File: src/rtl/hazard_pkg.sv
// Shared types and constants for the ID-stage hazard unit.
package hazard_pkg;

  localparam int unsigned HAZ_REG_ADDR_W = 5;
  localparam int unsigned X0_IDX         = 0;

  typedef enum logic [1:0] {
    RUN      = 2'd0,
    LU_STALL = 2'd1,
    MC_WAIT  = 2'd2
  } haz_state_e;

endpackage

File: src/rtl/hazard_lu_cmp.sv
// Combinational load-use comparator: EX load destination vs. ID source operands.
module hazard_lu_cmp
  import hazard_pkg::*;
#(
  parameter int unsigned REG_ADDR_W = HAZ_REG_ADDR_W
) (
  input  logic                  mem_read,
  input  logic [REG_ADDR_W-1:0] rd,
  input  logic [REG_ADDR_W-1:0] rs1,
  input  logic [REG_ADDR_W-1:0] rs2,
  input  logic                  use_rs1,
  input  logic                  use_rs2,
  output logic                  lu_hit_c
);

  logic rs1_match;
  logic rs2_match;
  logic rd_live;

  // x0 is hardwired zero, so a load targeting it never creates a dependency
  assign rd_live   = (rd != REG_ADDR_W'(X0_IDX));
  assign rs1_match = use_rs1 && (rd == rs1);
  assign rs2_match = use_rs2 && (rd == rs2);
  assign lu_hit_c  = mem_read && rd_live && (rs1_match || rs2_match);

endmodule

File: src/rtl/hazard_stall_ctrl.sv
// ID-stage hazard unit: load-use stalls, multi-cycle EX hold, branch flush.
// Optional perf counters (stall_cnt, flush_cnt) enabled by HAZ_PERF_CNT_EN.
module hazard_stall_ctrl
  import hazard_pkg::*;
#(
  parameter int unsigned REG_ADDR_W     = HAZ_REG_ADDR_W,
  parameter int unsigned LOAD_USE_STALL = 1
`ifdef HAZ_PERF_CNT_EN
  ,
  parameter int unsigned PERF_W         = 32
`endif
) (
  input  logic                  clk,
  input  logic                  rst_n,
  input  logic                  id_ex_mem_read,
  input  logic [REG_ADDR_W-1:0] id_ex_rd,
  input  logic [REG_ADDR_W-1:0] if_id_rs1,
  input  logic [REG_ADDR_W-1:0] if_id_rs2,
  input  logic                  if_id_use_rs1,
  input  logic                  if_id_use_rs2,
  input  logic                  branch_taken,
  input  logic                  mc_start,
  input  logic                  mc_done,
  output logic                  pc_write,
  output logic                  if_id_write,
  output logic                  id_ex_write,
  output logic                  if_id_flush,
  output logic                  id_ex_flush
`ifdef HAZ_PERF_CNT_EN
  ,
  output logic [PERF_W-1:0]     stall_cnt,
  output logic [PERF_W-1:0]     flush_cnt
`endif
);

  localparam int unsigned LU_CNT_W = $clog2(LOAD_USE_STALL + 1);

  haz_state_e          state;
  haz_state_e          state_nxt;
  logic [LU_CNT_W-1:0] lu_cnt;
  logic [LU_CNT_W-1:0] lu_cnt_nxt;
  logic                lu_hit;

  hazard_lu_cmp #(
    .REG_ADDR_W (REG_ADDR_W)
  ) u_lu_cmp (
    .mem_read (id_ex_mem_read),
    .rd       (id_ex_rd),
    .rs1      (if_id_rs1),
    .rs2      (if_id_rs2),
    .use_rs1  (if_id_use_rs1),
    .use_rs2  (if_id_use_rs2),
    .lu_hit_c (lu_hit)
  );

  always_ff @(posedge clk or negedge rst_n) begin
    if (!rst_n) begin
      state  <= RUN;
      lu_cnt <= '0;
    end else begin
      state  <= state_nxt;
      lu_cnt <= lu_cnt_nxt;
    end
  end

  // Next state and pipeline control; reset overrides everything with a safe bubble
  always_comb begin
    state_nxt   = state;
    lu_cnt_nxt  = lu_cnt;
    pc_write    = 1'b1;
    if_id_write = 1'b1;
    id_ex_write = 1'b1;
    if_id_flush = 1'b0;
    id_ex_flush = 1'b0;
    unique case (state)
      RUN: begin
        // mc_start with mc_done in the same cycle is a zero-wait op
        if (mc_start && !mc_done) begin
          pc_write    = 1'b0;
          if_id_write = 1'b0;
          id_ex_write = 1'b0;
          state_nxt   = MC_WAIT;
        end else if (branch_taken) begin
          if_id_flush = 1'b1;
          id_ex_flush = 1'b1;
        end else if (lu_hit) begin
          pc_write    = 1'b0;
          if_id_write = 1'b0;
          id_ex_flush = 1'b1;
          if (LOAD_USE_STALL > 1) begin
            lu_cnt_nxt = LU_CNT_W'(LOAD_USE_STALL - 1);
            state_nxt  = LU_STALL;
          end
        end
      end
      LU_STALL: begin
        pc_write    = 1'b0;
        if_id_write = 1'b0;
        id_ex_flush = 1'b1;
        lu_cnt_nxt  = lu_cnt - LU_CNT_W'(1);
        if (lu_cnt == LU_CNT_W'(1)) begin
          state_nxt = RUN;
        end
      end
      MC_WAIT: begin
        if (mc_done) begin
          state_nxt = RUN;
        end else begin
          pc_write    = 1'b0;
          if_id_write = 1'b0;
          id_ex_write = 1'b0;
        end
      end
      default: begin
        state_nxt  = RUN;
        lu_cnt_nxt = '0;
      end
    endcase
    if (!rst_n) begin
      pc_write    = 1'b0;
      if_id_write = 1'b0;
      id_ex_write = 1'b0;
      if_id_flush = 1'b1;
      id_ex_flush = 1'b1;
    end
  end

`ifdef HAZ_PERF_CNT_EN
  // Saturating counters; if_id_flush outside reset only ever comes from a taken branch
  always_ff @(posedge clk or negedge rst_n) begin
    if (!rst_n) begin
      stall_cnt <= '0;
      flush_cnt <= '0;
    end else begin
      if (!pc_write && (stall_cnt != '1)) begin
        stall_cnt <= stall_cnt + PERF_W'(1);
      end
      if (if_id_flush && (flush_cnt != '1)) begin
        flush_cnt <= flush_cnt + PERF_W'(1);
      end
    end
  end
`endif

endmodule

File: config.mk
export PLATFORM = ihp-sg13g2
export DESIGN_NAME = hazard_stall_ctrl
export DESIGN_NICKNAME = d
export VERILOG_FILES = /design/src/rtl/hazard_pkg.sv /design/src/rtl/hazard_lu_cmp.sv /design/src/rtl/hazard_stall_ctrl.sv
export SDC_FILE = /design/constraint.sdc
export NUM_CORES = 1
export LEC_CHECK = 0
export BUFFER_PORTS_ARGS = -buffer_cell sg13g2_buf_2
export CORE_AREA = 20 20 83 86
export CTS_CLUSTER_DIAMETER = 100
export DETAILED_ROUTE_END_ITERATION = 16
export DIE_AREA = 0 0 103 106
export PLACE_DENSITY = 0.3
export SETUP_SLACK_MARGIN = 0.2
export SLEW_MARGIN = 30
export SYNTH_ARGS = -nofsm -noshare
export SYNTH_HDL_FRONTEND = slang
export SYNTH_SLANG_ARGS = --single-unit
File: constraint.sdc
create_clock -name clk -period 1.66 [get_ports clk]
set_input_delay 0.332 -clock clk [delete_from_list [all_inputs] [get_ports clk]]
set_output_delay 0.332 -clock clk [all_outputs]
set_load 0.03 [all_outputs]
==> results of run 1 <==
-- kinds of logic (layout without fill, tap and decap cells) --
logic type,Yosys count,count (layout),share of synthesized area
AOI/OAI and AO/OA,6,6,0.164
xor gates and xnor gates,10,10,0.374
buffers and inverters,4,30,0.0607
DFF,1,1,0.126
and+or+nand+nor,9,9,0.276
-- area by class of cell --
type / count / area, sq um / share of cell area
Timing Repair Buffer: 27 / 372 / 0.490
Multi-Input combinational cell: 25 / 321 / 0.423
Sequential cell: 1 / 49.0 / 0.0646
Inverter: 3 / 16.3 / 0.0215
-- power by group through the flow --
stage / Combinational (mW) / Sequential [mW] / Clock, mW
after detailed placement: 0.0604 / 0.0352 / 0
after global routing: 0.0808 / 0.0354 / 0
after CTS: 0.0651 / 0.0352 / 0
after floorplan: 0.0301 / 0.0349 / 0
after global placement: 0.0606 / 0.0353 / 0
-- layer usage --
layer	global-route usage	vias up	wire (um)
Metal3	0.0372	0	866
Metal4	0	0	0
Metal5	0	-	0
Metal1	-	153	-
Metal2	0.0308	115	621
-- worst max-delay path, cell delays in order --
cell and delay, ns:
buf_16 0.06, xor2_1 0.10, nor4_2 0.15, nand3_1 0.12, a21oi_2 0.11, a21o_1 0.14
buf_8 0.08
-- timing repair --
| action | 4_1_cts | 5_1_grt |
|---|---|---|
| hold endpoints to repair | 0 | 0 |
| resized for setup | 3 | 7 |
| setup endpoints to repair | 1 | 3 |
| pin swaps | 5 | 5 |
-- metrics by stage --
stage               hold slack (ns)  worst slack [ns]
finish                        0.376             0.236
global route                  0.412             0.157
CTS                           0.374             0.204
detailed placement            0.371             0.182
global placement              0.384             0.176
floorplan                     0.338             0.274
-- placed cells by master (no fill, tap or decap) --
master,n
xor2_1,8
o21ai_1,2
buf_4,2
buf_2,20
nor4_2,2
buf_16,2
nand3_1,2
a21oi_2,2
buf_8,3
inv_1,3
nor2_1,1
dfrbpq_1,1
a21oi_1,1
nand2_1,3
or4_2,1
xnor2_1,2
a21o_1,1
-- path summary, 6_finish.rpt --
kind | endpoint | slack, ns | cells after the start
worst max-delay path | id_ex_flush | 0.24 | 7
worst min-delay path | state[1] | 0.38 | 2
worst max register to register | state[1] | 1.19 | 2
worst min register to register | state[1] | 0.38 | 2
max in group asynchronous | state[1] | 1.13 | 1
min in group asynchronous | state[1] | 0.51 | 1
==> impl_metrics.ini, run 1 <==
[floorplanning]
io_pins = 28
taps = 0
die_area_sq_um = 10900
core_area_sq_um = 3770
start_util = 0.103
die_y_um = 106
num_rows = 16
dieWidth_um = 103

[sta]
slew_viol_final = 0
setup_violations = 0
max_slew_margin = 0.954
finalClockSkew_ns = 0
clock.fmax_mhz = 702
finalSetupTns_ns = 0
rsz0062_at_grt = true
hold_viol = 0
worstMarginPinSlew_ns = 0.114
fin_crit_ns = 1.42
fanout_violations = 0
timing.final.crit_share = 0.858

[finish]
syn_to_final_growth_pct = 95.3
largest_reg_flops = 1
reg_top3 = state x1
drive_above_1_share = 0.571
stdcell_area_sq_um = 758
final_cells = 56
antenna_cells = 0
top_register = state
fin_nets = 81
fin_util = 0.201
nFillCells = 290

[route]
drc_errors = 0
dr.pass1.iters = 3
avgViaCountPerCell = 4.79
wirelength_um = 1490
ant_nets = 0
initialDrtViolationCount = 7
wl_per_cell_um = 26.6
via_count = 268

[worst_setup_path]
worstSetupPathType = in2out
cp-start-kind = primary input
cp_data_arrival_time_ns = 1.09
end_kind = output pin
crit_required_ns = 1.33
crit_start = if_id_rs2[2]
reg2reg_from = state[1]
path_max_fanout = 2

[job]
drv_cap = 0

[synthesis]
synth_top_area_cell = xor2_1
syn-num-nets = 53
yosysTopAreaCellShare = 0.299
ys_top_cells_by_count = 8 x xor2_1, 3 x inv_1, 3 x nand2_1
ys_warn_count = 1
synth_area_sq_um = 388
ys_seq_area_frac = 0.126
dominantRegCellSynth = dfrbpq_1
synth_seq_cells = 1
avgSynthCellArea_sq_um = 12.9
synth_cell_type_count = 14
ys_top_cells_by_area = xor2_1 30%, dfrbpq_1 13%, nor4_2 11%
yosysMostFrequentCell = xor2_1
syn_inst = 30

[grt]
grt_pass1_wl_um = 2050
grt_usage = 0.0173
antenna_found_initial = 0
grt_pass1_vias = 335
grt_max_degree = 4
grt_overflow_total = 0

[power]
combPwrFrac = 0.678
p_seq_frac = 0.320
peakVddDrop_mv = 0.467
p_per_area_nw_per_um2 = 145
swShare = 0.284
power_mw = 0.110
maxPowerGroup = combinational cells
intPower_mw = 0.0785
p_sw_mw = 0.0312
powerSeq_mw = 0.0352
leakagePower_nw = 191
pg_comb_mw = 0.0745

[hold_path]
hold_start = state[1]
holdCritPathClass = reg2reg

[clock_network]
path_clk_slew_ns = 0
clkLatencyLatePin_ns = 0
postCtsSetupBuffers = 0
hold_buffers = 0

[placed_design]
port_buffers = 27
placedCellCount = 56
gp_congestion = 0.522
dpl_cell_area_sq_um = 631
dp_hpwl_um = 1420

[status]
run_status = complete, no violations
Note: power is estimated with default switching activity, not from simulation.
==> inputs of run 2 (changes only) <==
==> constraint.sdc (replaced) <==
create_clock -name clk -period 1.8 [get_ports clk]
set_input_delay 0.36 -clock clk [delete_from_list [all_inputs] [get_ports clk]]
set_output_delay 0.36 -clock clk [all_outputs]
set_load 0.03 [all_outputs]
==> run 2 against run 1 <==
Worst hold slack got worse by 0.012 ns. Total power decreased by 21%. Register-to-register slack improved by 0.15 ns. First-iteration DRC count decreased by 100%. Combinational power decreased by 27%. Routed wire length increased by 0.74%. Flip-flop and latch count unchanged. Critical path type unchanged.
==> impl_metrics.ini, run 2 (same netlist as run 1, synthesis figures left out) <==
[status]
run_status = complete, no violations

[sta]
hold_viol = 0
setup_violations = 0
layout_setup_ws_ns = 0.297
fanout_violations = 0
fin_crit_ns = 1.50
max_slew_margin = 0.955
finalClockSkew_ns = 0
timing.final.crit_share = 0.835
worstMarginPinSlew_ns = 0.113
finalSetupTns_ns = 0
rsz0062_at_grt = false
clock.fmax_mhz = 665
slew_viol_final = 0

[job]
drv_cap = 0

[worst_setup_path]
rr_worst_depth = 2
worstSetupPathType = in2out
cp_data_arrival_time_ns = 1.14
crit_required_ns = 1.44
end_kind = output pin
cp-start-kind = primary input
r2r-end = state[1]
rrSetupSlack_ns = 1.34
reg2reg_from = state[1]
path_max_fanout = 3

[grt]
grt_overflow_total = 0
grt_pass1_wl_um = 2010
grt_usage = 0.0175
grt_pass1_vias = 316
antenna_found_initial = 0
grt_max_degree = 4

[floorplanning]
die_area_sq_um = 10900
dieWidth_um = 103
die_y_um = 106
num_rows = 16
io_pins = 28
start_util = 0.103
taps = 0
core_area_sq_um = 3770

[power]
p_sw_mw = 0.0281
combPwrFrac = 0.626
p_seq_frac = 0.372
maxPowerGroup = combinational cells
pg_comb_mw = 0.0546
peakVddDrop_mv = 0.212
intPower_mw = 0.0589
swShare = 0.322
leakagePower_nw = 196
powerSeq_mw = 0.0324
p_per_area_nw_per_um2 = 139

[finish]
stdcell_area_sq_um = 626
syn_to_final_growth_pct = 61.2
final_common_cell = buf_2
top_register = state
final_cells = 56
largest_reg_flops = 1
fin_nets = 81
layout_common_cells = 27 x buf_2, 8 x xor2_1, 3 x inv_1, 3 x nand2_1
drive_above_1_share = 0.554
reg_top3 = state x1
fin_util = 0.166
antenna_cells = 0

[clock_network]
cts_resized = 0
hold_buffers = 0
postCtsSetupBuffers = 0
clkLatencyLatePin_ns = 0
path_clk_slew_ns = 0

[route]
ant_nets = 0
drc_errors = 0
dr.pass1.iters = 1
avgViaCountPerCell = 4.66
initialDrtViolationCount = 0
via_count = 261
wirelength_um = 1500
wl_per_cell_um = 26.8

[placed_design]
gp_congestion = 0.510
pre_cts_slack_ns = 0.280
dpl_cell_area_sq_um = 626
placedCellCount = 56
port_buffers = 27

[hold_path]
holdPathEnd = state[1]
hold_start = state[1]
hold_depth = 2
holdCritPathClass = reg2reg
[run 2: cell count changes in the layout (fill, tap and decap cells not counted)]
cell | before | now
a21oi_1 | 1 | 2
a21oi_2 | 2 | 1
buf_2 | 20 | 27
buf_4 | 2 | 0
buf_16 | 2 | 0
buf_8 | 3 | 0
[run 2: worst max-delay path by stage]
stage | from | endpoint | slack, ns | cells after the start
2_1_floorplan | id_ex_rd[1] | pc_write | 0.24 | 5
3_3_place_gp | id_ex_rd[3] | id_ex_flush | 0.28 | 7
3_5_place_dp | id_ex_rd[3] | id_ex_flush | 0.28 | 7
4_1_cts | id_ex_rd[3] | id_ex_flush | 0.27 | 7
5_1_grt | id_ex_rd[3] | pc_write | 0.22 | 7
6_report | id_ex_rd[1] | id_ex_flush | 0.30 | 7
[run 2: critical path, stage by stage]
cell and delay [ns]:
buf_2 0.07, xor2_1 0.11, nor4_2 0.15, nand3_1 0.12
a21oi_2 0.10, a21o_1 0.11, buf_2 0.12
[run 2: area by class of cell]
cell class                 count  area, sq um
sequential                     1         49.0
fill                         297         3150
inverter                       3         16.3
timing repair buffer          27          245
multi-input combinational     25          316
[run 2: stage by stage]
stage               total power [mW]  hold slack [ns]
global placement              0.0882            0.373
global route                  0.0917            0.399
finish                        0.0872            0.364
floorplan                     0.0595            0.338
CTS                           0.0877            0.374
detailed placement            0.0875            0.373
[run 2: layer usage]
layer	routed length [um]	GRT usage	part of all wire	up-vias
Metal2	603	0.0308	0.40	108
Metal5	0	0	0	-
Metal3	896	0.0379	0.60	0
Metal4	0	0	0	0
Metal1	-	-	-	153
[run 2: power groups by stage]
stage                     clock network, mW  registers, mW  logic (mW)
after global placement                    0         0.0325      0.0557
after CTS                                 0         0.0325      0.0552
after detailed placement                  0         0.0325      0.0550
after floorplan                           0         0.0322      0.0273
after global routing                      0         0.0327      0.0590
